## config.mk

```make
export PLATFORM = asap7
export DESIGN_NAME = sib_sync_event_mc
export DESIGN_NICKNAME = d
export VERILOG_FILES = /design/src/rtl/sib_sync_event_mc.sv
export SDC_FILE = /design/constraint.sdc
export NUM_CORES = 1
export LEC_CHECK = 0
export BUFFER_PORTS_ARGS = -buffer_cell BUFx2_ASAP7_75t_R
export CORE_MARGIN = 1.5
export CORE_UTILIZATION = 51
export CORNER = BC
export DETAILED_ROUTE_END_ITERATION = 10
export GPL_TIMING_DRIVEN = 0
export PLACE_DENSITY = 0.82
export SETUP_SLACK_MARGIN = 20.0
export SKIP_LAST_GASP = 1
export SLEW_MARGIN = 10
export SYNTH_ARGS = -nofsm -noshare
export SYNTH_HDL_FRONTEND = slang
export SYNTH_SLANG_ARGS = --single-unit
```

## constraint.sdc

```tcl
# times in ps, capacitances in fF
create_clock -name clk -period 370 [get_ports clk]
set_clock_uncertainty 5 [all_clocks]
set_input_delay 74 -clock clk [delete_from_list [all_inputs] [get_ports clk]]
set_output_delay 74 -clock clk [all_outputs]
set_load 3 [all_outputs]
```

## src/rtl/sib_sync_event_mc.sv

```systemverilog
// Multi-channel event synchronizer with per-channel pending counters.
// Toggle or rising-edge detection per channel, saturating counts, sticky overflow.
module sib_sync_event_mc #(
   parameter int             NCH         = 4,
   parameter int             SYNC_STAGES = 2,
   parameter bit             BYPASS      = 1'b0,
   parameter logic [NCH-1:0] RISE_MASK   = '0,
   parameter int             CNT_W       = 4
) (
   input  logic                 clk,
   input  logic                 rst_n,
   input  logic [NCH-1:0]       evt_i,
   input  logic [NCH-1:0]       ack_i,
   input  logic [NCH-1:0]       ovf_clr_i,
   output logic                 ready_o,
   output logic [NCH-1:0]       evt_pulse_o,
   output logic [NCH-1:0]       pend_o,
   output logic [NCH*CNT_W-1:0] pend_cnt_o,
   output logic [NCH-1:0]       ovf_o
);

   localparam int               L    = BYPASS ? 1 : SYNC_STAGES + 1;
   localparam logic [CNT_W-1:0] CMAX = '1;

   typedef enum logic {S_INIT, S_RUN} state_t;

   state_t           r_state;
   logic [2:0]       r_init_cnt;
   logic             r_ready;
   logic [NCH-1:0]   w_sync;
   logic [NCH-1:0]   r_prev;
   logic [NCH-1:0]   w_raw;
   logic [NCH-1:0]   w_evt;
   logic [NCH-1:0]   r_pulse;
   logic [NCH-1:0]   r_ovf;
   logic [NCH-1:0]   w_ovf_set;
   logic [CNT_W-1:0] r_cnt     [NCH];
   logic [CNT_W-1:0] w_cnt_nxt [NCH];

   generate
      if (BYPASS) begin : g_byp
         assign w_sync = evt_i;
      end else begin : g_sync
         logic [NCH-1:0] r_chain [SYNC_STAGES];

         always_ff @(posedge clk or negedge rst_n) begin
            if (!rst_n) begin
               for (int i = 0; i < SYNC_STAGES; i++) r_chain[i] <= '0;
            end else begin
               r_chain[0] <= evt_i;
               for (int i = 1; i < SYNC_STAGES; i++) r_chain[i] <= r_chain[i-1];
            end
         end

         assign w_sync = r_chain[SYNC_STAGES-1];
      end
   endgenerate

   assign w_raw = (RISE_MASK & w_sync & ~r_prev) | (~RISE_MASK & (w_sync ^ r_prev));
   assign w_evt = (r_state == S_RUN) ? w_raw : '0;

   // INIT spans the chain fill plus one prev update so stale levels never fire.
   always_ff @(posedge clk or negedge rst_n) begin
      if (!rst_n) begin
         r_state    <= S_INIT;
         r_init_cnt <= '0;
         r_ready    <= 1'b0;
      end else begin
         unique case (r_state)
            S_INIT: begin
               if (r_init_cnt == 3'(L - 1)) begin
                  r_state <= S_RUN;
                  r_ready <= 1'b1;
               end else begin
                  r_init_cnt <= r_init_cnt + 3'd1;
               end
            end
            S_RUN: r_ready <= 1'b1;
            default: r_state <= S_INIT;
         endcase
      end
   end

   // A same-cycle ack only cancels an event when something is pending.
   always_comb begin
      for (int n = 0; n < NCH; n++) begin
         w_cnt_nxt[n] = r_cnt[n];
         w_ovf_set[n] = 1'b0;
         if (w_evt[n]) begin
            if (ack_i[n] && r_cnt[n] != '0) begin
               w_cnt_nxt[n] = r_cnt[n];
            end else if (ack_i[n]) begin
               w_cnt_nxt[n] = CNT_W'(1);
            end else if (r_cnt[n] == CMAX) begin
               w_ovf_set[n] = 1'b1;
            end else begin
               w_cnt_nxt[n] = r_cnt[n] + CNT_W'(1);
            end
         end else if (ack_i[n] && r_cnt[n] != '0) begin
            w_cnt_nxt[n] = r_cnt[n] - CNT_W'(1);
         end
      end
   end

   always_ff @(posedge clk or negedge rst_n) begin
      if (!rst_n) begin
         r_prev  <= '0;
         r_pulse <= '0;
         r_ovf   <= '0;
         for (int n = 0; n < NCH; n++) r_cnt[n] <= '0;
      end else begin
         r_prev  <= w_sync;
         r_pulse <= w_evt;
         r_ovf   <= (r_ovf & ~ovf_clr_i) | w_ovf_set;
         for (int n = 0; n < NCH; n++) r_cnt[n] <= w_cnt_nxt[n];
      end
   end

   always_comb begin
      pend_o     = '0;
      pend_cnt_o = '0;
      for (int n = 0; n < NCH; n++) begin
         pend_o[n]                  = |r_cnt[n];
         pend_cnt_o[n*CNT_W +: CNT_W] = r_cnt[n];
      end
   end

   assign ready_o     = r_ready;
   assign evt_pulse_o = r_pulse;
   assign ovf_o       = r_ovf;

endmodule

```

## asap7_excerpts/config.mk

```make
# Some lines of asap7/config.mk
# The design's config.mk overrides what is set with ?=.
export DONT_USE_CELLS          = *x1p*_ASAP7* *xp*_ASAP7*
export DONT_USE_CELLS          += SDF* ICG*
export IO_PLACER_H             ?= M4
export IO_PLACER_V             ?= M5
export PLACE_DENSITY ?= 0.60
export MIN_ROUTING_LAYER       ?= M2
export MIN_CLK_ROUTING_LAYER   ?= M4
export MAX_ROUTING_LAYER       ?= M7
```

## asap7_excerpts/tech.lef

```lef
# Some lines of asap7/lef/asap7_tech_1x_201209.lef
LAYER M2
  TYPE ROUTING ;
  DIRECTION HORIZONTAL ;
  WIDTH 0.018 ;
  PITCH 0.045 0.036 ;
END M2
LAYER M3
  TYPE ROUTING ;
  DIRECTION VERTICAL ;
  PITCH 0.036 ;
  WIDTH 0.018 ;
END M3
LAYER M4
  TYPE ROUTING ;
  DIRECTION HORIZONTAL ;
  PITCH 0.048 ;
  WIDTH 0.024 ;
END M4
LAYER M5
  TYPE ROUTING ;
  DIRECTION VERTICAL ;
  PITCH 0.048 ;
  WIDTH 0.024 ;
END M5
LAYER M6
  TYPE ROUTING ;
  DIRECTION HORIZONTAL ;
  PITCH 0.064 ;
  WIDTH 0.032 ;
END M6
LAYER M7
  TYPE ROUTING ;
  DIRECTION VERTICAL ;
  PITCH 0.064 ;
  WIDTH 0.032 ;
  TYPE ROUTING ;
  DIRECTION VERTICAL ;
END M7
# Some lines of asap7/lef/asap7sc7p5t_28_R_1x_220121a.lef
SITE asap7sc7p5t
  CLASS CORE ;
  SIZE 0.054 BY 0.270 ;
END asap7sc7p5t
```

## asap7_excerpts/setRC.tcl

```tcl
# Some lines of asap7/setRC.tcl
# Resistance in kohm and capacitance in fF, per um of wire. Final timing uses extracted values instead.
set_layer_rc -layer M2 -resistance 4.62311E-02 -capacitance 1.84542E-01
set_layer_rc -layer M3 -resistance 3.63251E-02 -capacitance 1.53955E-01
set_layer_rc -layer M4 -resistance 2.03083E-02 -capacitance 1.89434E-01
set_layer_rc -layer M5 -resistance 1.93005E-02 -capacitance 1.71593E-01
set_layer_rc -layer M6 -resistance 1.18619E-02 -capacitance 1.76146E-01
set_layer_rc -layer M7 -resistance 1.25311E-02 -capacitance 1.47030E-01
set_wire_rc -signal -resistance 3.23151E-02 -capacitance 1.73323E-01
set_wire_rc -clock -resistance 5.13971E-02 -capacitance 1.44549E-01
```

## asap7_excerpts/cells.lib

```liberty
/* Parts of the Liberty data used for synthesis and timing (excerpt, values as in the source). It
   holds, for a selection of cell families, the type with the most instances after synthesis of run
   1. It also covers part of the worst setup path after synthesis of run 1. Delay tables are given
   for some arcs of that path. Of an arc's conditions, only those that set its delay on the path are
   kept. The other tables are samples, cut to their first index points. Units and nominal
   conditions, the same in each file, are given once. Everything else is left out. */
/* asap7/lib/NLDM/asap7sc7p5t_AO_RVT_FF_nldm_211120.lib.gz */
library (asap7sc7p5t_AO_RVT_FF_nldm_211120) {
  delay_model : table_lookup;
  capacitive_load_unit (1,ff);
  leakage_power_unit : "1pW";
  time_unit : "1ps";
  voltage_unit : "1V";
  input_threshold_pct_fall : 50;
  input_threshold_pct_rise : 50;
  nom_temperature : 0;
  nom_voltage : 0.77;
  output_threshold_pct_fall : 50;
  output_threshold_pct_rise : 50;
  slew_lower_threshold_pct_fall : 10;
  slew_lower_threshold_pct_rise : 10;
  slew_upper_threshold_pct_fall : 90;
  slew_upper_threshold_pct_rise : 90;
  operating_conditions (PVT_0P77V_0C) {
    process : 1;
    temperature : 0;
    voltage : 0.77;
  }
  lu_table_template (delay_template_7x7_x1) {
    variable_1 : input_net_transition;
    variable_2 : total_output_net_capacitance;
  }
  cell (AO21x1_ASAP7_75t_R) {
    area : 0.08748;
    leakage_power () {
      value : 82.0151;
    }
    pin (Y) {
      direction : output;
      function : "(A1 * A2) + (B)";
      timing () {
        related_pin : "B";
        timing_sense : positive_unate;
        timing_type : combinational;
        when : "(!A1 * A2)";
        cell_rise (delay_template_7x7_x1) {
          index_1 ("5, 10, 20, 40, 80, 160, 320");
          index_2 ("0.72, 1.44, 2.88, 5.76, 11.52, 23.04, 46.08");
          values ( \
            "10.343, 12.4777, 16.3956, 24.0208, 39.1377, 69.298, 129.574", \
            "11.8318, 13.9384, 17.8686, 25.4949, 40.6422, 70.8095, 131.094", \
            "13.9533, 16.1035, 20.0729, 27.7224, 42.8609, 73.0289, 133.312", \
            "16.7949, 18.9545, 22.9151, 30.5959, 45.7958, 75.9679, 136.258", \
            "20.3276, 22.5761, 26.5879, 34.2678, 49.4493, 79.7124, 140.036", \
            "24.4726, 26.9243, 31.0385, 38.7229, 53.9251, 84.197, 144.622", \
            "28.6874, 31.5124, 35.9731, 43.7917, 58.9716, 89.3005, 149.705" \
          );
        }
      }
    }
    pin (A1) {
      direction : input;
      capacitance : 0.620008;
    }
    pin (A2) {
      direction : input;
      capacitance : 0.634173;
    }
    pin (B) {
      direction : input;
      capacitance : 0.634463;
    }
  }
}
/* asap7/lib/NLDM/asap7sc7p5t_INVBUF_RVT_FF_nldm_220122.lib.gz */
library (asap7sc7p5t_INVBUF_RVT_FF_nldm_211120) {
  lu_table_template (delay_template_7x7_x1) {
    variable_1 : input_net_transition;
    variable_2 : total_output_net_capacitance;
  }
  cell (BUFx2_ASAP7_75t_R) {
    area : 0.0729;
    pin (Y) {
      direction : output;
      function : "A";
      timing () {
        related_pin : "A";
        timing_sense : positive_unate;
        timing_type : combinational;
        cell_fall (delay_template_7x7_x1) {
          index_1 ("5, 10, 20, 40, 80, 160, 320");
          index_2 ("1.44, 2.88, 5.76, 11.52, 23.04, 46.08, 92.16");
          values ( \
            "13.3951, 15.6055, 19.421, 26.363, 39.8217, 66.6058, 120.096", \
            "15.033, 17.2451, 21.0313, 27.9712, 41.4448, 68.2199, 121.71", \
            "18.1586, 20.3794, 24.1683, 31.066, 44.5322, 71.325, 124.821", \
            "22.9131, 25.2633, 29.1814, 36.1697, 49.6531, 76.4239, 129.922", \
            "29.5341, 32.0679, 36.0939, 43.2757, 56.7233, 83.4518, 136.725", \
            "38.7051, 41.5085, 45.8997, 53.2235, 66.7106, 93.3994, 146.873", \
            "51.8613, 55.0698, 59.9474, 67.7138, 81.4166, 108.192, 161.789" \
          );
        }
      }
    }
    pin (A) {
      direction : input;
      capacitance : 0.577042;
    }
  }
  cell (INVx1_ASAP7_75t_R) {
    area : 0.04374;
    leakage_power () {
      value : 32.6162;
    }
    pin (Y) {
      direction : output;
      function : "!A";
    }
    pin (A) {
      direction : input;
      capacitance : 0.683716;
    }
  }
}
/* asap7/lib/NLDM/asap7sc7p5t_SIMPLE_RVT_FF_nldm_211120.lib.gz */
library (asap7sc7p5t_SIMPLE_RVT_FF_nldm_250407) {
  lu_table_template (delay_template_7x7) {
    variable_1 : input_net_transition;
    variable_2 : total_output_net_capacitance;
  }
  cell (AND3x1_ASAP7_75t_R) {
    area : 0.08748;
    cell_leakage_power : 64.4823;
    leakage_power () {
      value : 64.4823;
    }
    pin (Y) {
      direction : output;
      function : "(A * B * C)";
    }
    pin (A) {
      direction : input;
      capacitance : 0.653322;
    }
    pin (B) {
      direction : input;
      capacitance : 0.612447;
    }
    pin (C) {
      direction : input;
      capacitance : 0.645417;
    }
  }
  cell (NAND2x1_ASAP7_75t_R) {
    area : 0.08748;
    cell_leakage_power : 73.0228;
    leakage_power () {
      value : 73.0228;
    }
    pin (Y) {
      direction : output;
      function : "(!A) + (!B)";
    }
    pin (A) {
      direction : input;
      capacitance : 1.07898;
    }
    pin (B) {
      direction : input;
      capacitance : 1.08055;
    }
  }
  cell (OR5x1_ASAP7_75t_R) {
    area : 0.11664;
    pin (Y) {
      direction : output;
      function : "(A) + (B) + (C) + (D) + (E)";
      timing () {
        related_pin : "D";
        timing_sense : positive_unate;
        timing_type : combinational;
        cell_fall (delay_template_7x7) {
          index_1 ("5, 10, 20, 40, 80, 160, 320");
          index_2 ("0.72, 1.44, 2.88, 5.76, 11.52, 23.04, 46.08");
          values ( \
            "31.0154, 34.1902, 39.3472, 47.8413, 62.5728, 89.858, 143.277", \
            "31.9488, 35.1254, 40.2692, 48.7728, 63.4906, 90.7866, 144.206", \
            "33.6021, 36.7786, 41.9195, 50.4247, 65.15, 92.4509, 145.871", \
            "36.3921, 39.5975, 44.7668, 53.2798, 68.0244, 95.3381, 148.739", \
            "40.2084, 43.5131, 48.8743, 57.6098, 72.5667, 99.9795, 153.383", \
            "46.3699, 49.8347, 55.3851, 64.3203, 79.5006, 107.21, 160.851", \
            "57.3596, 61.1592, 67.1435, 76.5934, 92.1576, 120.086, 173.673" \
          );
        }
      }
    }
    pin (A) {
      direction : input;
      capacitance : 0.56734;
    }
    pin (B) {
      direction : input;
      capacitance : 0.522478;
    }
    pin (C) {
      direction : input;
      capacitance : 0.520474;
    }
    pin (D) {
      direction : input;
      capacitance : 0.52088;
    }
    pin (E) {
      direction : input;
      capacitance : 0.561649;
    }
  }
}
/* asap7/lib/NLDM/asap7sc7p5t_SEQ_RVT_FF_nldm_220123.lib */
library (asap7sc7p5t_SEQ_RVT_FF_nldm_220123) {
  power_lut_template (passive_power_template_7x1) {
    variable_1 : input_transition_time;
  }
  cell (DFFASRHQNx1_ASAP7_75t_R) {
    area : 0.37908;
    leakage_power () {
      value : 190.671;
    }
    pin (QN) {
      direction : output;
      function : "IQN";
    }
    pin (CLK) {
      direction : input;
      capacitance : 0.503152;
      internal_power () {
        when : "(!D * !RESETN * !SETN * !QN)";
        rise_power (passive_power_template_7x1) {
          index_1 ("5, 10, 20");
          values ( \
            "0.3345, 0.32966, 0.324972" \
          );
        }
      }
    }
    pin (D) {
      direction : input;
      capacitance : 0.623429;
    }
    pin (RESETN) {
      direction : input;
      capacitance : 0.802909;
    }
    pin (SETN) {
      direction : input;
      capacitance : 1.16446;
    }
    ff (IQN,IQNN) {
      clear : "!SETN";
      clocked_on : "CLK";
      next_state : "!D";
      preset : "!RESETN";
    }
  }
}
```

[After elaboration in Yosys (flattened, before gate mapping)]
Cells that the tools add are included.
Operators by class
  add/subtract/negate cells: 9
  eq/ne operators: 14
  mux-type cells: 41
  bitwise logic cells: 6
  reductions and logical operators: 21
Operator list (number)
  $mux 4: 21
  $mux 1: 19
  $add 4x1->4 const B: 4
  $eq 4x4->1 const B: 4
  $reduce_bool 4->1: 4
  $reduce_or 4->1: 4
  $sub 4x1->4 const B: 4
  $ne 3x3->1 const B: 4
  $reduce_and 3->1: 4
  $ne 2x2->1 const B: 5
  $reduce_bool 2->1: 4
  $and 4x4->4: 1
  $logic_and 1x1->1: 4
  $not 4->4: 1
  $or 4x4->4: 1
  $xor 4x4->4: 1
  $add 3x1->3 const B: 1
  $eq 3x2->1 const B: 1
  $not 1->1: 2
  $pmux 1 s2: 1
  $reduce_and 2->1: 1
Storage, ports and cells
  register bits: 41
  bits of input ports: 14
  output and inout port bits: 29

[Logic depth before layout (Yosys ltp)]
Gate-level depths: netlist of run 1.
  word-level depth: 6
  mapped depth: 5
  gate-level depth less buffers: 4

[Least setup slack after synthesis of run 1]
OpenSTA, ideal clock, no wires.
  path type: in2reg
  start point: in ack_i[3]
  end point: reg r_cnt, in the netlist pend_cnt_o[12]
  data arrival time: 168.1 ps
  required time: 350.3 ps
  setup slack: 182.2 ps
  cell stages on the path: 5
  buffers on the path: 1
  cell sequence: BUFx2 OR5x1 AND4x1 AOI211x1 AO21x1
Between the ends
  word-level cells in the longest chain between the ends: 3
  elaborated cells on any way between the ends: 8
  classes of those cells: eq/ne: 2; mux: 3; reduce/logical: 3
Ends and longest elaborated chain
  start, declared: line 13  | input logic [NCH-1:0] ack_i,
  $logic_and 1x1->1 or $mux 4 (tied branches): line 90, 99, 92
  $ne 3x3->1 (no line), or another cell as far along
  $reduce_and 3->1 (no line) or $mux 4 (tied branches)
  end, declared: line 37  | logic [CNT_W-1:0] r_cnt [NCH];
Several ways; a longest one is shown, not always the timed one. The select of a mux whose other input is x is not followed.
A chain may end at the register's enable or synchronous reset.

[Worst setup path after layout of run 1]
  start point: reg r_cnt, in the netlist pend_cnt_o[5]
  end point: out pend_o[1]
Between the ends
  word-level cells in the longest chain between the ends: 1
Ends and longest elaborated chain
  $reduce_or 4->1: line 123  | pend_o[n] = |r_cnt[n];
  end, declared: line 17  | output logic [NCH-1:0] pend_o,
No other way between the ends.

[Use of the excerpt's cells after synthesis of run 1]
Cells by type
  INVx1: number 43, area of all instances 1.881 µm²
  DFFASRHQNx1: number 41, area of all instances 15.542 µm²
  AO21x1: number 12, area of all instances 1.050 µm²
  NAND2x1: number 12, area of all instances 1.050 µm²
  AND3x1: number 10, area of all instances 0.875 µm²
  BUFx2: number 6, area of all instances 0.437 µm²
  OR5x1: number 2, area of all instances 0.233 µm²
  other types (27): number 108, area of all instances 12.524 µm²
  total: number 234, area of all instances 33.592 µm²

[Cell delays on the worst setup path before layout of run 1]
OpenSTA, ideal clock, no wires.
Launch
  path type: in2reg
  arrival at the input port: 74.0 ps
Arcs
  BUFx2: pins A -> Y, transitions fall -> fall, input slew 0.0 ps, output load 5.31 fF, arc delay 17.2 ps
  OR5x1: pins D -> Y, transitions fall -> fall, input slew 16.2 ps, output load 1.85 fF, arc delay 37.6 ps
  AND4x1: pins D -> Y, transitions fall -> fall, input slew 17.7 ps, output load 0.98 fF, arc delay 16.7 ps
  AOI211x1: pins B -> Y, transitions fall -> rise, input slew 7.9 ps, output load 0.63 fF, arc delay 9.6 ps
  AO21x1: pins B -> Y, transitions rise -> rise, input slew 16.3 ps, output load 0.62 fF, arc delay 12.9 ps
At the end point
  data arrival time: 168.1 ps
  required time: 350.3 ps
  setup slack: 182.2 ps

==> results.yml, run 1 <==
global_route:
  grtUsageTotal_pct: 5.91
  grt_pass1_wl_um: 975
  grt_max_degree: 42
  grt_pass1_vias: 2248
  grt-ovfl-total: 0
power_and_ir_drop:
  vdd_drop_max_mv: 2.97
  power_uw: 616
  p_leak_nw: 20.2
  powerDensity_mw_per_mm2: 15100
worst_setup_path:
  startpoint_type: "flip-flop"
  critPathMaxStageDelay_ps: 42
  r2r_cells: 4
  cp.required_ps: 291
  cp.arrival_ps: 163
  r2r_slack_ps: 189
  r2r-start: "r_state"
  worstPathCellList: "BUFx2, AND4x1, INVx1, BUFx2"
  path_delay_family: "buffers and inverters"
  crit_type: "reg2out"
  end_kind: "primary output"
  crit_cells: 4
  cp_max_fo: 10
  crit_top_cell: "BUFx2"
  r2r_end: "pend_cnt_o[2]"
  worst-path-buf-inv: 3
  slowest_stage: "DFFASRHQNx1"
drt:
  ant_nets: 0
  via_per_inst: 6.28
  routed_wl_um: 580
  post_drt_wl_per_cell_um: 1.53
  drt_iter0_drc: 36
  drtPass1Iterations: 4
  route.detailed.drc: 0
  num_vias: 2385
clock_tree:
  h-tree-depth: 2
  post_cts_resized: 0
  postCtsHoldBufs: 0
  cts_sinks: 41
  clk_pin_slew_worst_paths_ps: 30
  cts_buffers: 5
  cts_tree: "done"
  postCtsSetupRepairBufs: 0
  cts-root-buf: "BUFx2"
  cts_buffer_depth: 2
  clock_latency_ps: 41
hold_path:
  hold_path.class: "in2reg"
  min_from: "evt_i[3]"
  hold_path_depth: 1
  min_to: "g_sync.r_chain[7]"
logic_synthesis:
  syn_avg_cell_area_sq_um: 0.144
  synthCells: 234
  ys_seq_area_share_pct: 46.3
  synth.top_cell.area_share_pct: 46.3
  synth_seq_cells: 41
  yosysUniqueCellTypes: 34
  yosysTopAreaCell: "DFFASRHQNx1"
  yosys_warnings: 1
  netlist_top_cells_area: "DFFASRHQNx1, INVx1, AO21x1"
  netlist_area_sq_um: 33.6
floorplan:
  die_h_um: 11.1
  fp.dieArea_sq_um: 124
  rows: 29
  core_sq_um: 63.4
  start_util_pct: 53.0
  die_w_um: 11.1
  top_level_ports: 43
layout:
  final_common_cell: "BUFx2"
  antenna_cells: 0
  fill_cells: 354
  layout-drive-gt1-share_pct: 29.2
  design_area_sq_um: 40.7
  final_nets: 336
  multi_input_area_sq_um: 14.6
  layout_common_cells: "BUFx2, INVx1, DFFASRHQNx1, TIEHIx1"
  ff_latch_area_sq_um: 15.5
  area_growth_syn_to_layout_pct: 21.1
sta:
  drv_slew: 0
  rsz0062_at_grt: "no"
  relSlewSlack_pct: 59.4
  tightest_slew_ps: 130
  setup_violations: 0
  post-route-period-util_pct: 65.4
  hold_viol_final: 0
  final.min_clock_period_ps: 242
  clock.fmax_mhz: 4130
  fin_setup_tns_ps: 0
place:
  finalWeightedCongestion: 0.548
  place.port_buffers: 41
  dp_hpwl_um: 440
  placed_area_sq_um: 40.0
outcome:
  outcome: "complete, no violations"
flow_run:
  maxCapViolCount: 0
==> how the worst max path moves through the flow <==
stage                             start              to
after floorplan                ack_i[3]  pend_cnt_o[12]
after global placement    pend_cnt_o[5]       pend_o[1]
after detailed placement  pend_cnt_o[5]       pend_o[1]
after CTS                 pend_cnt_o[5]       pend_o[1]
after global routing      pend_cnt_o[5]       pend_o[1]
final                     pend_cnt_o[5]       pend_o[1]
==> sequential cells by signal (all words and copies together), names as in the netlist <==
| signal | count |
|---|---|
| r_init_cnt | 3 |
| r_prev | 4 |
| ready_o | 1 |
| evt_pulse_o | 4 |
| ovf_o | 4 |
| g_sync.r_chain | 4 |
| pend_cnt_o | 16 |
| w_sync | 4 |
| r_state | 1 |
==> final cells by class <==
cell class | instances | share of cell area [%]
sequential | 41 | 38.2
multi-input combinational | 131 | 35.9
timing repair buffer | 41 | 7.35
inverter | 46 | 5.05
tie | 41 | 4.41
tap | 58 | 4.16
buffer | 15 | 3.30
clock buffer | 6 | 1.47
clock inverter | 1 | 0.179
==> metal layers <==
| metal | global-route usage [%] | wire [um] | up-vias | share of wire, % |
|---|---|---|---|---|
| M3 | 11.7 | 286 | 137 | 49 |
| M7 | 0 | 0 | - | 0 |
| M2 | 13.1 | 223 | 1301 | 38 |
| M6 | 0 | 0 | 0 | 0 |
| M1 | - | - | 922 | - |
| M5 | 1.95 | 20 | 0 | 3.4 |
| M4 | 2.08 | 49 | 25 | 8.4 |
==> power by group <==
part | leakage (nW) | internal (mW) | switching [mW]
Sequential | 4.90 | 0.187 | 0.0189
Combinational | 14.8 | 0.137 | 0.182
Clock | 0.495 | 0.0381 | 0.0530
==> cell usage after synthesis <==
master	count
AOI22x1	1
AO222x2	1
DFFASRHQNx1	41
OR3x1	9
AO22x1	1
AO21x1	12
AND3x1	10
BUFx6f	2
AOI211x1	2
OA221x2	1
OR4x2	1
OR4x1	7
OAI21x1	8
XNOR2x2	4
TIEHIx1	1
INVx1	43
OA211x2	7
XOR2x2	4
BUFx2	6
NOR2x1	8
XNOR2x1	2
OR2x2	2
AO32x1	1
OR5x1	2
AND5x1	2
NOR3x1	3
BUFx3	7
INVx2	3
AO221x1	3
AND4x1	7
NAND2x1	12
OA21x2	8
OAI22x1	6
AOI21x1	7
==> per-stage QoR <==
step | hold slack, ps | utilization, % | worst slack, ps | instances
2_1_floorplan | 25.8 | - | 182 | 274
3_3_place_gp | 26.0 | 63.1 | 176 | 373
3_5_place_dp | 26.1 | 63.1 | 174 | 373
4_1_cts | 24.0 | 64.2 | 126 | 380
5_1_grt | 20.4 | 64.2 | 119 | 380
6_report | 23.5 | 64.2 | 128 | 380
==> logic make-up (layout without fill, tap and decap cells) <==
logic type / after synthesis / after routing / synth area share, %
AO/OA/AOI/OAI: 58 / 58 / 20.5
XOR/XNOR: 10 / 10 / 4.86
buffers and inverters: 61 / 109 / 10.1
flip-flops: 41 / 41 / 46.3
other: 1 / 41 / 0.130
AND/OR/NAND/NOR: 63 / 63 / 18.1
Power figures use the tool's default switching activity.
==> inputs of run 2 (changes only) <==
--- a/config.mk
+++ b/config.mk
@@ -5,13 +5,14 @@
 export SDC_FILE = /design/constraint.sdc
 export NUM_CORES = 1
 export LEC_CHECK = 0
+export ABC_AREA = 1
 export BUFFER_PORTS_ARGS = -buffer_cell BUFx2_ASAP7_75t_R
 export CORE_MARGIN = 1.5
 export CORE_UTILIZATION = 51
 export CORNER = BC
 export DETAILED_ROUTE_END_ITERATION = 10
 export GPL_TIMING_DRIVEN = 0
-export PLACE_DENSITY = 0.82
+export PLACE_DENSITY = 0.81
 export SETUP_SLACK_MARGIN = 20.0
 export SKIP_LAST_GASP = 1
 export SLEW_MARGIN = 10
==> constraint.sdc (replaced) <==
# times in ps, capacitances in fF
create_clock -name clk -period 249 [get_ports clk]
set_clock_uncertainty 5 [all_clocks]
set_input_delay 49.8 -clock clk [delete_from_list [all_inputs] [get_ports clk]]
set_output_delay 49.8 -clock clk [all_outputs]
set_load 3 [all_outputs]
==> run 2 against run 1 <==
  * Die area is 13% higher
  * First-iteration DRC count is 28% lower
  * Synthesized area is 17% higher
  * Synthesized cell count is 24% higher
  * Utilization is 1.3 points lower
  * Design area is 17% higher
  * Critical path type unchanged
==> results.yml, run 2 <==
clock_tree:
  h-tree-depth: 2
  cts_sinks: 41
  clk_pin_slew_worst_paths_ps: 27
  clock_latency_ps: 39
  cts-root-buf: "BUFx2"
  cts_tree: "done"
  cts_buffer_depth: 2
  cts_buffers: 5
logic_synthesis:
  synth-async-reset-ratio_pct: 100
  yosys_warnings: 1
  ys.flop_type: "DFFASRHQNx1"
  ys_top_cells_by_count: "NAND2x1, INVx1, DFFASRHQNx1"
  ys_seq_area_share_pct: 39.4
  synth.top_cell.area_share_pct: 39.4
  netlist_area_sq_um: 39.4
  synth_seq_cells: 41
  syn_avg_cell_area_sq_um: 0.136
  yosysTopAreaCell: "DFFASRHQNx1"
  netlist_top_cells_area: "DFFASRHQNx1, OAI21x1, NAND2x1"
  yosysUniqueCellTypes: 26
  post-synth-top-count-cell: "NAND2x1"
  synthCells: 290
drt:
  route.detailed.drc: 0
  drt_iter0_drc: 26
  ant_nets: 0
  drtPass1Iterations: 4
  num_vias: 2580
  via_per_inst: 5.73
  routed_wl_um: 614
  post_drt_wl_per_cell_um: 1.36
layout:
  antenna_cells: 0
  area_growth_syn_to_layout_pct: 20.6
  fill_cells: 436
  final_common_cell: "BUFx2"
  layout-drive-gt1-share_pct: 28.0
  layout_common_cells: "BUFx2, NAND2x1, INVx1, DFFASRHQNx1, TIEHIx1"
  largest_register_ff_count: 16
  final_nets: 399
worst_setup_path:
  crit_type: "reg2out"
  r2r-start: "pend_cnt_o[1]"
  end_kind: "primary output"
  cp.arrival_ps: 164
  startpoint_type: "flip-flop"
  cp.required_ps: 194
  cp_max_fo: 4
  crit_start: "pend_cnt_o[6]"
place:
  finalWeightedCongestion: 0.538
  place.port_buffers: 42
  dp_hpwl_um: 493
sta:
  worst_hold_slack_ps: 7.33
  post-route-period-util_pct: 87.9
  tightest_slew_ps: 137
  setup_violations: 0
  fin_setup_tns_ps: 0
  clock.fmax_mhz: 4570
  hold_viol_final: 0
  relSlewSlack_pct: 57.1
  rsz0062_at_grt: "yes"
  drv_slew: 0
  final.min_clock_period_ps: 219
outcome:
  outcome: "complete, no violations"
power_and_ir_drop:
  powerDensity_mw_per_mm2: 25700
  power_mw: 1.22
  vdd_drop_max_mv: 4.31
  p_leak_nw: 24.0
floorplan:
  die_h_um: 11.8
  die_w_um: 11.8
  rows: 32
  start_util_pct: 52.1
  core_sq_um: 75.6
  fp.dieArea_sq_um: 139
  top_level_ports: 43
hold_path:
  min_from: "ovf_clr_i[1]"
  hold_path.class: "in2reg"
global_route:
  grt-ovfl-total: 0
  grt_pass1_wl_um: 1060
  grtUsageTotal_pct: 5.72
  grt_pass1_vias: 2429
  grt_max_degree: 42
flow_run:
  maxCapViolCount: 0
-- run 2: path summary, 6_finish.rpt --
path | endpoint | depth (start not counted) | slack (ps)
setup / recovery | pend_o[1] | 4 | 30
setup reg to reg | pend_cnt_o[3] | 8 | 59
hold / removal | ovf_o[1] | 2 | 7
hold reg to reg | w_sync[2] | 1 | 27
min in group asynchronous | pend_cnt_o[7] | 1 | 23
max in group asynchronous | pend_cnt_o[2] | 1 | 183
-- run 2: layer usage --
| metal | track usage [%] | wire length [um] | vias to the layer above |
|---|---|---|---|
| M1 | - | - | 1051 |
| M3 | 11.8 | 305 | 87 |
| M4 | 1.97 | 43 | 27 |
| M2 | 12.4 | 243 | 1415 |
| M7 | 0 | 0 | - |
| M5 | 1.67 | 22 | 0 |
| M6 | 0 | 0 | 0 |
-- run 2: cell type report --
cell class	instances	area, sq um	share of cell area (%)
Multi-Input combinational cell	191	20.7	43.6
Sequential cell	41	15.5	32.7
Timing Repair Buffer	48	3.53	7.43
Inverter	51	2.57	5.40
Tap cell	64	1.87	3.93
Tie cell	41	1.79	3.77
Clock buffer	8	0.948	1.99
Buffer	6	0.554	1.17
-- run 2: power breakdown --
group	total, mW	internal [mW]	switching [mW]	leakage, nW
registers	0.329	0.267	0.0625	4.69
clock network	0.171	0.0904	0.0806	0.750
logic	0.722	0.281	0.441	18.6
total	1.22	0.638	0.585	24.0
-- run 2: worst max-delay path, cell delays in order (launching register included) --
cell         delay, ps
DFFASRHQNx1         60
NAND3x1             25
NOR2x1              14
INVx1                8
BUFx2               17
-- run 2: cells by family after synthesis --
group	after synthesis	share of synthesized area, %
compound gates	68	19.9
xor+xnor	11	4.48
buf+inv	57	7.88
flops	41	39.4
other cells	1	0.111
simple gates	112	28.2
-- run 2: stage by stage --
| stage | std cells | utilization [%] | worst slack [ps] | instance area (sq um) |
|---|---|---|---|---|
| 6_report | 450 | 62.9 | 30.2 | 47.5 |
| 5_1_grt | 450 | 62.9 | 19.6 | 47.5 |
| 4_1_cts | 445 | 62.3 | 20.7 | 47.1 |
| 3_5_place_dp | 436 | 61.0 | 62.8 | 46.1 |
| 3_3_place_gp | 436 | 61.0 | 64.6 | 46.1 |
| 2_1_floorplan | 330 | - | 69.6 | 41.2 |
-- run 2: what timing repair did --
| item | CTS | global route |
|---|---|---|
| hold endpoints to repair | 1 | 3 |
| hold buffers | 1 | 3 |
| endpoints found under the setup margin | 0 | 2 |
| setup buffers | 0 | 2 |
| resized for setup | 0 | 1 |
